### config.mk
export PLATFORM = ihp-sg13g2
export DESIGN_NAME = pc_gen_unit
export DESIGN_NICKNAME = d
export VERILOG_FILES = /design/src/rtl/pc_gen_unit.sv
export SDC_FILE = /design/constraint.sdc
export NUM_CORES = 1
export LEC_CHECK = 0
export BUFFER_PORTS_ARGS = -buffer_cell sg13g2_buf_1
export CORE_ASPECT_RATIO = 0.6
export CORE_MARGIN = 20
export CORE_UTILIZATION = 45
export CTS_BUF_LIST = sg13g2_buf_8
export DETAILED_ROUTE_END_ITERATION = 12
export HOLD_SLACK_MARGIN = 0.1
export PLACE_DENSITY = 0.76
export SYNTH_ARGS = -nofsm -noshare
export SYNTH_HDL_FRONTEND = slang
export SYNTH_SLANG_ARGS = --single-unit
export TNS_END_PERCENT = 20
### constraint.sdc
create_clock -name clk -period 1.9 [get_ports clk]
set_clock_uncertainty 0.2 [all_clocks]
set_input_delay 0.285 -clock clk [delete_from_list [all_inputs] [get_ports clk]]
set_output_delay 0.285 -clock clk [all_outputs]
set_load 0.1 [all_outputs]
### src/rtl/pc_gen_unit.sv
// pc_gen_unit: IF-stage program counter with prioritised trap/mret/redirect select,
// fetch handshake to imem, exception-PC capture and an accepted-fetch counter.
module pc_gen_unit #(
  parameter int               Width     = 32,
  parameter logic [Width-1:0] RESET_VEC = '0,
  parameter logic [Width-1:0] TRAP_VEC  = Width'(32'h0000_0100),
  parameter int               INC       = 4,
  parameter int               CNT_W     = 16
) (
  input  logic             clk,
  input  logic             reset,
  input  logic             stall,
  input  logic             imem_ready,
  input  logic             redirect,
  input  logic [Width-1:0] redirect_pc,
  input  logic             trap,
  input  logic [Width-1:0] trap_pc,
  input  logic             mret,
  output logic [Width-1:0] PC,
  output logic [Width-1:0] PC_plus,
  output logic             fetch_valid,
  output logic [Width-1:0] epc,
  output logic             cause,
  output logic [CNT_W-1:0] fetch_cnt
);
  typedef enum logic [1:0] {BOOT, RUN, FLUSH} state_t;
  localparam logic [Width-1:0] INC_V = Width'(INC);
  localparam logic [Width-1:0] MASK  = Width'(INC - 1);
  state_t           state_q, state_d;
  logic [Width-1:0] pc_q, pc_d, epc_q, epc_d;
  logic             cause_q, cause_d;
  logic [CNT_W-1:0] cnt_q, cnt_d;
  logic             accept, misaligned;
  assign fetch_valid = state_q == RUN;
  assign accept      = fetch_valid & imem_ready & ~stall;
  assign misaligned  = (redirect_pc & MASK) != '0;
  assign PC          = pc_q;
  assign PC_plus     = pc_q + INC_V;
  assign epc         = epc_q;
  assign cause       = cause_q;
  assign fetch_cnt   = cnt_q;
  // control-flow changes ignore stall/imem_ready; the counter still sees the accept
  always_comb begin
    pc_d    = pc_q;
    epc_d   = epc_q;
    cause_d = cause_q;
    state_d = RUN;
    cnt_d   = cnt_q + CNT_W'(accept);
    if (trap) begin
      pc_d    = TRAP_VEC;
      epc_d   = trap_pc;
      cause_d = 1'b1;
      state_d = FLUSH;
    end else if (mret) begin
      pc_d    = epc_q;
      state_d = FLUSH;
    end else if (redirect && misaligned) begin
      pc_d    = TRAP_VEC;
      epc_d   = redirect_pc;
      cause_d = 1'b0;
      state_d = FLUSH;
    end else if (redirect) begin
      pc_d = redirect_pc;
    end else if (accept) begin
      pc_d = PC_plus;
    end
  end
  always_ff @(posedge clk) begin
    if (!reset) begin
      state_q <= BOOT;
      pc_q    <= RESET_VEC;
      epc_q   <= '0;
      cause_q <= 1'b0;
      cnt_q   <= '0;
    end else begin
      state_q <= state_d;
      pc_q    <= pc_d;
      epc_q   <= epc_d;
      cause_q <= cause_d;
      cnt_q   <= cnt_d;
    end
  end
endmodule

==> results.py, run 1 <==
metrics = {
    "outcome": {
        "outcome": "finished, violations left",
        "violations": "max-fanout violations, negative setup slack",
    },
    "worst_setup_path": {
        "r2r_setup_slack_ns": 0.13,
        "reg2reg_from": "PC[2]",
        "r2r_cells": 12,
        "r2r_end": "PC[18]",
        "crit_fanout": 7,
        "cp_top_family": "simple AND/OR/NAND/NOR gates",
        "path_buf_inv": 3,
        "end_kind": "output pin",
        "crit_chain": "nand4_1, buf_8, buf_1, nor4_2, and3_1, xor2_1, buf_8",
        "criticalPathCategory": "reg -> out",
        "worstPathArrival_ns": 1.50,
        "crit_path_max_incr_delay_ns": 0.20,
        "start_kind": "register",
        "critPathMostFrequentCell": "buf_8",
        "crit_required_ns": 1.41,
        "cp_slowest_cell": "nor4_2",
    },
    "clock_network": {
        "htreeDepth": 4,
        "cts_tree": "built",
        "cts_buffer_depth": 2,
        "clock_latency_ns": 0.23,
        "cts_root_buf": "buf_8",
        "cts_sinks": 83,
        "clk_pin_slew_ns": 0.03,
        "cts_made_buffers": 17,
    },
    "sta": {
        "fin_crit_sh": 1.046,
        "relSlewSlack": 0.8146,
        "drv_slew": 0,
        "rsz0062_at_grt": "true",
        "whs_ns": 0.1010,
        "setup_viol": 17,
        "finalHoldViolCount": 0,
        "max_freq_mhz": 503.0,
        "drv_fanout": 1,
        "worst_slack_ns": -0.08789,
        "period_needed_ns": 1.988,
        "worstMarginPinSlew_ns": 0.4648,
    },
    "routing": {
        "routedLengthmetal2_um": 13140,
        "drcViolationCount": 0,
        "viasPerCell": 5.735,
        "vias": 5941,
        "wirelength_um": 29600,
        "drtAntennaViolNets": 0,
        "dr_wl_metal4_um": 1144,
        "dr_wl_metal3_um": 15120,
        "drtIter0Drc": 443,
        "drtPass1Iterations": 5,
        "routedWlPerCell_um": 28.57,
    },
    "finish": {
        "final_area_um2": 13610,
        "synthToLayoutAreaGrowth_pct": 38.15,
        "drive_above_1_share": 0.08977,
        "layout_commonest_cell": "buf_1",
        "final_cell_mix": "buf_1, tiehi, nor2_1",
        "diodes": 0,
        "fill_cells": 1093,
        "layout.nets": 1096,
    },
    "yosys": {
        "syn_area_um2": 9850,
        "yosys.area.top_type": "dfrbpq_1",
        "synth_cell_types": 30,
        "synth_top_area_share": 0.4128,
        "yosys.area_share.xor_xnor": 0.06189,
        "ys_seq_elements": 83,
        "synth.avg_cell_area_um2": 14.88,
        "synth_simple_gate_area_share": 0.2572,
        "synthMuxAreaShare": 0.06816,
        "netlist_top_cells_area": "dfrbpq_1, mux2_1, o21ai_1",
        "yosys_warnings": 1,
        "yosysSeqAreaShare": 0.4128,
        "synth-compound-area-share": 0.1342,
        "synth_comb_area_leader": "simple AND/OR/NAND/NOR gates",
        "synth_flop_cell": "dfrbpq_1",
        "syn_inst": 662,
    },
    "global_route": {
        "overflow": 0,
        "grt_antenna_before_repair": 0,
        "grt.total_usage": 0.1083,
        "grt_pass1_wl_um": 43470,
        "grt_start_max_net_pins": 17,
        "first_global_vias": 6143,
    },
    "power": {
        "leakage_uw": 0.5374,
        "p_comb_frac": 0.188,
        "ir_drop_uv": 15620,
        "pwr-share-seq": 0.552,
        "clock_power_share": 0.260,
        "switchingPower_uw": 1159,
        "p_sw_frac": 0.2553,
        "p_int_uw": 3380,
        "power_density_nw_per_um2": 333.6,
    },
    "placed_design": {
        "io_buffers": 184,
        "gp_congestion": 0.6063,
        "place_area_um2": 12320,
        "dp_hpwl_um": 23750,
    },
    "floorplan": {
        "num_rows": 29,
        "top_level_ports": 185,
        "start_util": 0.4716,
        "dieHeight_um": 154.6,
        "coreArea_um2": 20890,
        "dieArea_um2": 35710,
        "taps": 0,
        "fp.dieW_um": 231.0,
    },
    "hold_path": {
        "hold_path_depth": 3,
        "hold_end": "state_q[1]",
        "hold_start": "reset",
        "hp-class": "in -> reg",
    },
    "flow_run": {
        "maxCapViolations": 0,
    },
}
cell type report:
type	count	area, um^2	share of cell area
clock buffer	17	401.0	0.02947
inverter	25	136.1	0.01000
clock inverter	13	70.76	0.005200
sequential	83	4113	0.3023
tie	83	602.4	0.04427
multi-input combinational	489	5178	0.3805
timing repair buffer	326	3106	0.2283
worst register-to-register path, stage delays in order (launching register included):
cell	delay (ns)
dfrbpq_2	0.19
nand4_1	0.17
buf_8	0.13
nor4_2	0.20
buf_1	0.13
buf_1	0.07
buf_1	0.07
buf_1	0.06
buf_1	0.06
buf_1	0.08
nand4_1	0.12
a21oi_2	0.11
nor3_1	0.05
power groups by stage:
stage / registers (uW) / clock network (uW) / logic, uW
3_3_place_gp: 2530 / 0 / 791
5_1_grt: 2510 / 1260 / 898
3_5_place_dp: 2530 / 0 / 794
4_1_cts: 2510 / 1190 / 842
6_report: 2510 / 1180 / 852
2_1_floorplan: 2760 / 0 / 348
cells in the mapped netlist (all sizes together) (17+ instances only):
cell type,count
a21oi,32
a22oi,18
and2,20
buf,64
dfrbpq,83
inv,25
mux2,37
nand2,25
nand2b,46
nand3,34
nand4,26
nor2,67
nor4,17
o21ai,63
xnor2,31
routing by layer:
layer | part of all wire | vias up | GRT usage
Metal2 | 0.44 | 2707 | 0.2318
Metal5 | 0.0065 | - | 0.001247
Metal4 | 0.039 | 15 | 0.002993
Metal3 | 0.51 | 199 | 0.2000
Metal1 | - | 3020 | -
registers in the layout (all words and copies together) (netlist names):
signal	cells
PC	32
fetch_cnt	16
epc	32
state_q	2
cause	1
stage by stage:
step | setup WS [ns] | total power (uW) | setup TNS (ns) | instances | util
final | -0.08789 | 4540 | -0.8358 | 1036 | 0.6514
after detailed placement | 0.04101 | 3325 | 0 | 944 | 0.5897
after global placement | 0.06081 | 3318 | 0 | 944 | 0.5897
after floorplan | -0.4562 | 3105 | -7.058 | 744 | -
after CTS | -0.07693 | 4539 | -0.3632 | 1034 | 0.6490
after global routing | -0.1800 | 4667 | -2.494 | 1036 | 0.6514
cells by family (layout without fill, tap and decap cells):
family                    after synthesis  count (layout)
DFF                                    83              83
and+or+nand+nor                       278             278
AOI/OAI and AO/OA                     132             132
other                                   1              83
muxes                                  37              37
buffers and inverters                  89             381
xor gates and xnor gates               42              42
worst max-delay path by stage:
stage | start | endpoint | slack [ns] | cells past startpoint
finish | PC[2] | PC_plus[30] | -0.09 | 7
global route | PC[2] | PC_plus[17] | -0.18 | 7
CTS | PC[4] | PC_plus[21] | -0.08 | 7
detailed placement | PC[2] | PC_plus[17] | 0.04 | 6
global placement | PC[4] | PC_plus[17] | 0.06 | 6
floorplan | PC[2] | PC_plus[17] | -0.46 | 6
repair_timing:
action	CTS	global route
hold endpoints to repair	33	0
gates resized for setup	5	5
hold buffers	33	0
setup endpoints to repair	19	22
setup buffers	27	6
pin swaps	14	15
Note: power is estimated with default switching activity, not from simulation.
==> inputs of run 2 (changes only) <==
Settings changed: GPL_ROUTABILITY_DRIVEN set to 0.
Clock period 1.9 ns to 2.18 ns, I/O delays scaled along.
==> results.py, run 2 (synthesis results as in run 1) <==
metrics = {
    "outcome": {
        "outcome": "finished, violations left",
        "violations": "max-fanout violations",
    },
    "power": {
        "power_density_nw_per_um2": 308.9,
        "clock_power_share": 0.264,
        "p_comb_frac": 0.176,
        "pwr-share-seq": 0.560,
        "p_int_uw": 2906,
        "total_power_uw": 3905,
        "ir_drop_uv": 7173,
        "p_sw_frac": 0.2556,
        "switchingPower_uw": 998.3,
        "leakage_uw": 0.5723,
    },
    "finish": {
        "final_area_um2": 12640,
        "final_cell_mix": "buf_1, tiehi, nor2_1",
        "synthToLayoutAreaGrowth_pct": 28.35,
        "diodes": 0,
        "drive_above_1_share": 0.07740,
        "fill_cells": 1179,
        "layout_commonest_cell": "buf_1",
        "layout.nets": 1027,
    },
    "worst_setup_path": {
        "criticalPathCategory": "reg -> out",
        "start_kind": "register",
        "startpoint": "PC[11]",
        "crit_required_ns": 1.65,
        "endpoint": "PC_plus[28]",
        "r2r_cells": 6,
        "r2r_end": "PC[31]",
        "end_kind": "output pin",
        "crit_fanout": 8,
        "r2r_setup_slack_ns": 0.44,
        "worstPathArrival_ns": 1.57,
        "reg2reg_from": "PC[25]",
    },
    "global_route": {
        "grt_start_max_net_pins": 17,
        "grt_pass1_wl_um": 41760,
        "grt_antenna_before_repair": 0,
        "overflow": 0,
        "first_global_vias": 5842,
        "grt.total_usage": 0.1044,
    },
    "floorplan": {
        "dieArea_um2": 35710,
        "num_rows": 29,
        "start_util": 0.4716,
        "top_level_ports": 185,
        "coreArea_um2": 20890,
        "taps": 0,
        "dieHeight_um": 154.6,
        "fp.dieW_um": 231.0,
    },
    "hold_path": {
        "hold_start": "PC[1]",
        "hp-class": "reg -> reg",
        "hold_path_depth": 2,
    },
    "clock_network": {
        "clock_latency_ns": 0.23,
        "cts_tree": "built",
        "cts_made_buffers": 17,
        "cts_buffer_depth": 2,
        "clk_pin_slew_ns": 0.03,
        "cts_sinks": 83,
        "cts_root_buf": "buf_8",
        "htreeDepth": 4,
    },
    "routing": {
        "wirelength_um": 28380,
        "drtAntennaViolNets": 0,
        "routedWlPerCell_um": 29.29,
        "drtIter0Drc": 290,
        "drcViolationCount": 0,
        "vias": 5613,
        "drtPass1Iterations": 4,
        "viasPerCell": 5.793,
    },
    "placed_design": {
        "place_ws_ns": 0.2805,
        "place_area_um2": 12100,
        "io_buffers": 184,
        "dp_hpwl_um": 23730,
    },
    "sta": {
        "drv_slew": 0,
        "fin_crit_sh": 0.9603,
        "period_needed_ns": 2.094,
        "worst_slack_ns": 0.08649,
        "drv_fanout": 1,
        "relSlewSlack": 0.8156,
        "worstMarginPinSlew_ns": 0.4623,
        "finalHoldViolCount": 0,
        "max_freq_mhz": 477.7,
        "rsz0062_at_grt": "true",
        "setup_viol": 0,
    },
    "flow_run": {
        "maxCapViolations": 0,
    },
}
==> run 2: power groups by stage <==
stage	logic, uW	clock network [uW]	registers [uW]
detailed placement	680	0	2210
CTS	683	1040	2190
finish	688	1030	2190
global route	727	1100	2190
global placement	678	0	2200
floorplan	303	0	2400
==> run 2: layer usage <==
metal	routed length (um)	track usage	part of all wire	vias to the layer above
Metal1	-	-	-	2882
Metal2	12660	0.2273	0.45	2538
Metal3	14600	0.1925	0.51	187
Metal4	1078	0.001122	0.038	6
Metal5	34	0	0.0012	-
==> run 2: critical path, cell delays in order (launching register included) <==
cell and delay, ns:
dfrbpq_2 0.22, nand4_1 0.11, buf_1 0.18, or3_1 0.21, nor4_1 0.24, xor2_1 0.17
buf_4 0.19
==> run 2: how the worst min path moves through the flow <==
stage	endpoint	slack, ns
final	PC[1]	0.12
after global routing	epc[23]	0.11
after CTS	epc[9]	0.10
after detailed placement	PC[1]	0.11
after global placement	PC[0]	0.10
after floorplan	PC[5]	0.25
==> run 2: timing repair <==
action | 4_1_cts | 5_1_grt
endpoints found under the hold margin | 0 | 1
gates resized for setup | 0 | 4
endpoints found under the setup margin | 0 | 12
hold buffers | 0 | 1
setup buffers | 0 | 3
==> run 2: cell type report <==
class | instances | area [um^2] | share of cell area
clock buffers | 17 | 401.0 | 0.03172
clock inverters | 15 | 81.65 | 0.006458
inverters | 25 | 136.1 | 0.01076
multi-input cells | 489 | 5151 | 0.4074
flip-flops and latches | 83 | 4113 | 0.3253
tie cells | 83 | 602.4 | 0.04765
repair buffers | 257 | 2157 | 0.1706
==> run 2: stage by stage <==
stage	utilization	setup TNS (ns)	cells	hold WS, ns
after CTS	0.6022	0	965	0.1013
after floorplan	-	-1.340	744	0.2514
after global routing	0.6052	-0.02228	969	0.1065
after detailed placement	0.5791	0	933	0.1087
final	0.6052	0	969	0.1179
after global placement	0.5791	0	933	0.1045
==> inputs of run 3 (changes only) <==
Settings changed: CORE_MARGIN 20 to 24.
==> results.py, run 3 (synthesis results as in run 1) <==
metrics = {
    "clock_network": {
        "cts_root_buf": "buf_8",
        "clock_latency_ns": 0.24,
        "cts_tree": "built",
        "cts_made_buffers": 17,
        "cts_buffer_depth": 2,
        "clk_pin_slew_ns": 0.03,
        "htreeDepth": 4,
        "cts_sinks": 83,
    },
    "global_route": {
        "grt_start_max_net_pins": 17,
        "grt.total_usage": 0.09636,
        "overflow": 0,
        "grt_antenna_before_repair": 0,
        "grt_pass1_wl_um": 41660,
        "first_global_vias": 5721,
    },
    "finish": {
        "drive_above_1_share": 0.07327,
        "final_cell_mix": "buf_1, tiehi, nor2_1",
        "layout.nets": 1029,
        "diodes": 0,
        "layout_commonest_cell": "buf_1",
        "synthToLayoutAreaGrowth_pct": 28.44,
    },
    "floorplan": {
        "dieArea_um2": 38860,
        "fp.dieW_um": 239.0,
        "num_rows": 29,
        "start_util": 0.4716,
        "coreArea_um2": 20890,
        "taps": 0,
        "top_level_ports": 185,
        "dieHeight_um": 162.6,
    },
    "flow_run": {
        "maxCapViolations": 0,
    },
    "worst_setup_path": {
        "end_kind": "output pin",
        "crit_required_ns": 1.65,
        "criticalPathCategory": "reg -> out",
        "start_kind": "register",
        "worstPathArrival_ns": 1.57,
        "crit_fanout": 7,
    },
    "power": {
        "total_power_uw": 3895,
        "leakage_uw": 0.5794,
        "ir_drop_uv": 6207,
        "power_density_nw_per_um2": 307.8,
    },
    "sta": {
        "drv_slew": 0,
        "drv_fanout": 1,
        "setup_viol": 0,
        "finalHoldViolCount": 0,
        "worst_slack_ns": 0.08777,
        "fin_crit_sh": 0.9597,
        "rsz0062_at_grt": "true",
        "period_needed_ns": 2.092,
        "worstMarginPinSlew_ns": 0.4655,
        "relSlewSlack": 0.8144,
        "whs_ns": 0.1169,
        "max_freq_mhz": 478.0,
    },
    "outcome": {
        "violations": "max-fanout violations",
        "outcome": "finished, violations left",
    },
    "routing": {
        "drtAntennaViolNets": 0,
        "drtPass1Iterations": 4,
        "viasPerCell": 5.757,
        "vias": 5579,
        "routedWlPerCell_um": 29.59,
        "wirelength_um": 28680,
        "drcViolationCount": 0,
        "drtIter0Drc": 441,
    },
    "placed_design": {
        "dp_hpwl_um": 24040,
        "place_ws_ns": 0.2811,
        "io_buffers": 184,
    },
    "hold_path": {
        "hp-class": "reg -> reg",
    },
}
==> run 3: cell type report <==
class | count | area (um^2)
Tie cell | 83 | 602.4
Clock inverter | 13 | 70.76
Sequential cell | 83 | 4113
Clock buffer | 17 | 401.0
Multi-Input combinational cell | 489 | 5144
Timing Repair Buffer | 259 | 2185
Inverter | 25 | 136.1
Fill cell | 1145 | 8237
==> run 3: stage by stage <==
step	cells	utilization	setup TNS, ns	cell area [um^2]
after floorplan	744	-	-1.340	10520
after global placement	931	0.5785	0	12080
after detailed placement	931	0.5785	0	12080
after CTS	962	0.6018	0	12570
after global routing	969	0.6057	-0.2187	12650
final	969	0.6057	0	12650
==> run 3: final timing paths <==
path | start | to | slack, ns | cells after the start
worst max-delay path | PC[3] | PC_plus[28] | 0.09 | 5
worst min-delay path | cause | cause | 0.12 | 2
worst max register to register | PC[8] | PC[24] | 0.44 | 7
worst min register to register | cause | cause | 0.12 | 2
==> run 3: what timing repair did <==
item	in CTS	in global routing
endpoints found under the hold margin	1	2
gates resized for setup	0	2
hold buffers	1	2
setup buffers	0	5
endpoints found under the setup margin	0	12
==> run 3: where the power goes <==
part           internal, uW  switching [uW]  total [uW]
registers              2140            44.7        2190
logic                   177             513         690
clock network           586             432        1020
==> run 3: metal layers <==
| layer | share of wire | GRT usage | routed length (um) |
|---|---|---|---|
| Metal2 | 0.45 | 0.2056 | 12950 |
| Metal4 | 0.039 | 0.001932 | 1106 |
| Metal3 | 0.51 | 0.1802 | 14590 |
| Metal5 | 0.00080 | 0 | 23 |
==> run 3: worst max-delay path: stages (launching register included) <==
cell,delay [ns]
dfrbpq_2,0.22
and4_1,0.24
nand3_1,0.18
nor4_1,0.32
xor2_1,0.18
buf_4,0.19
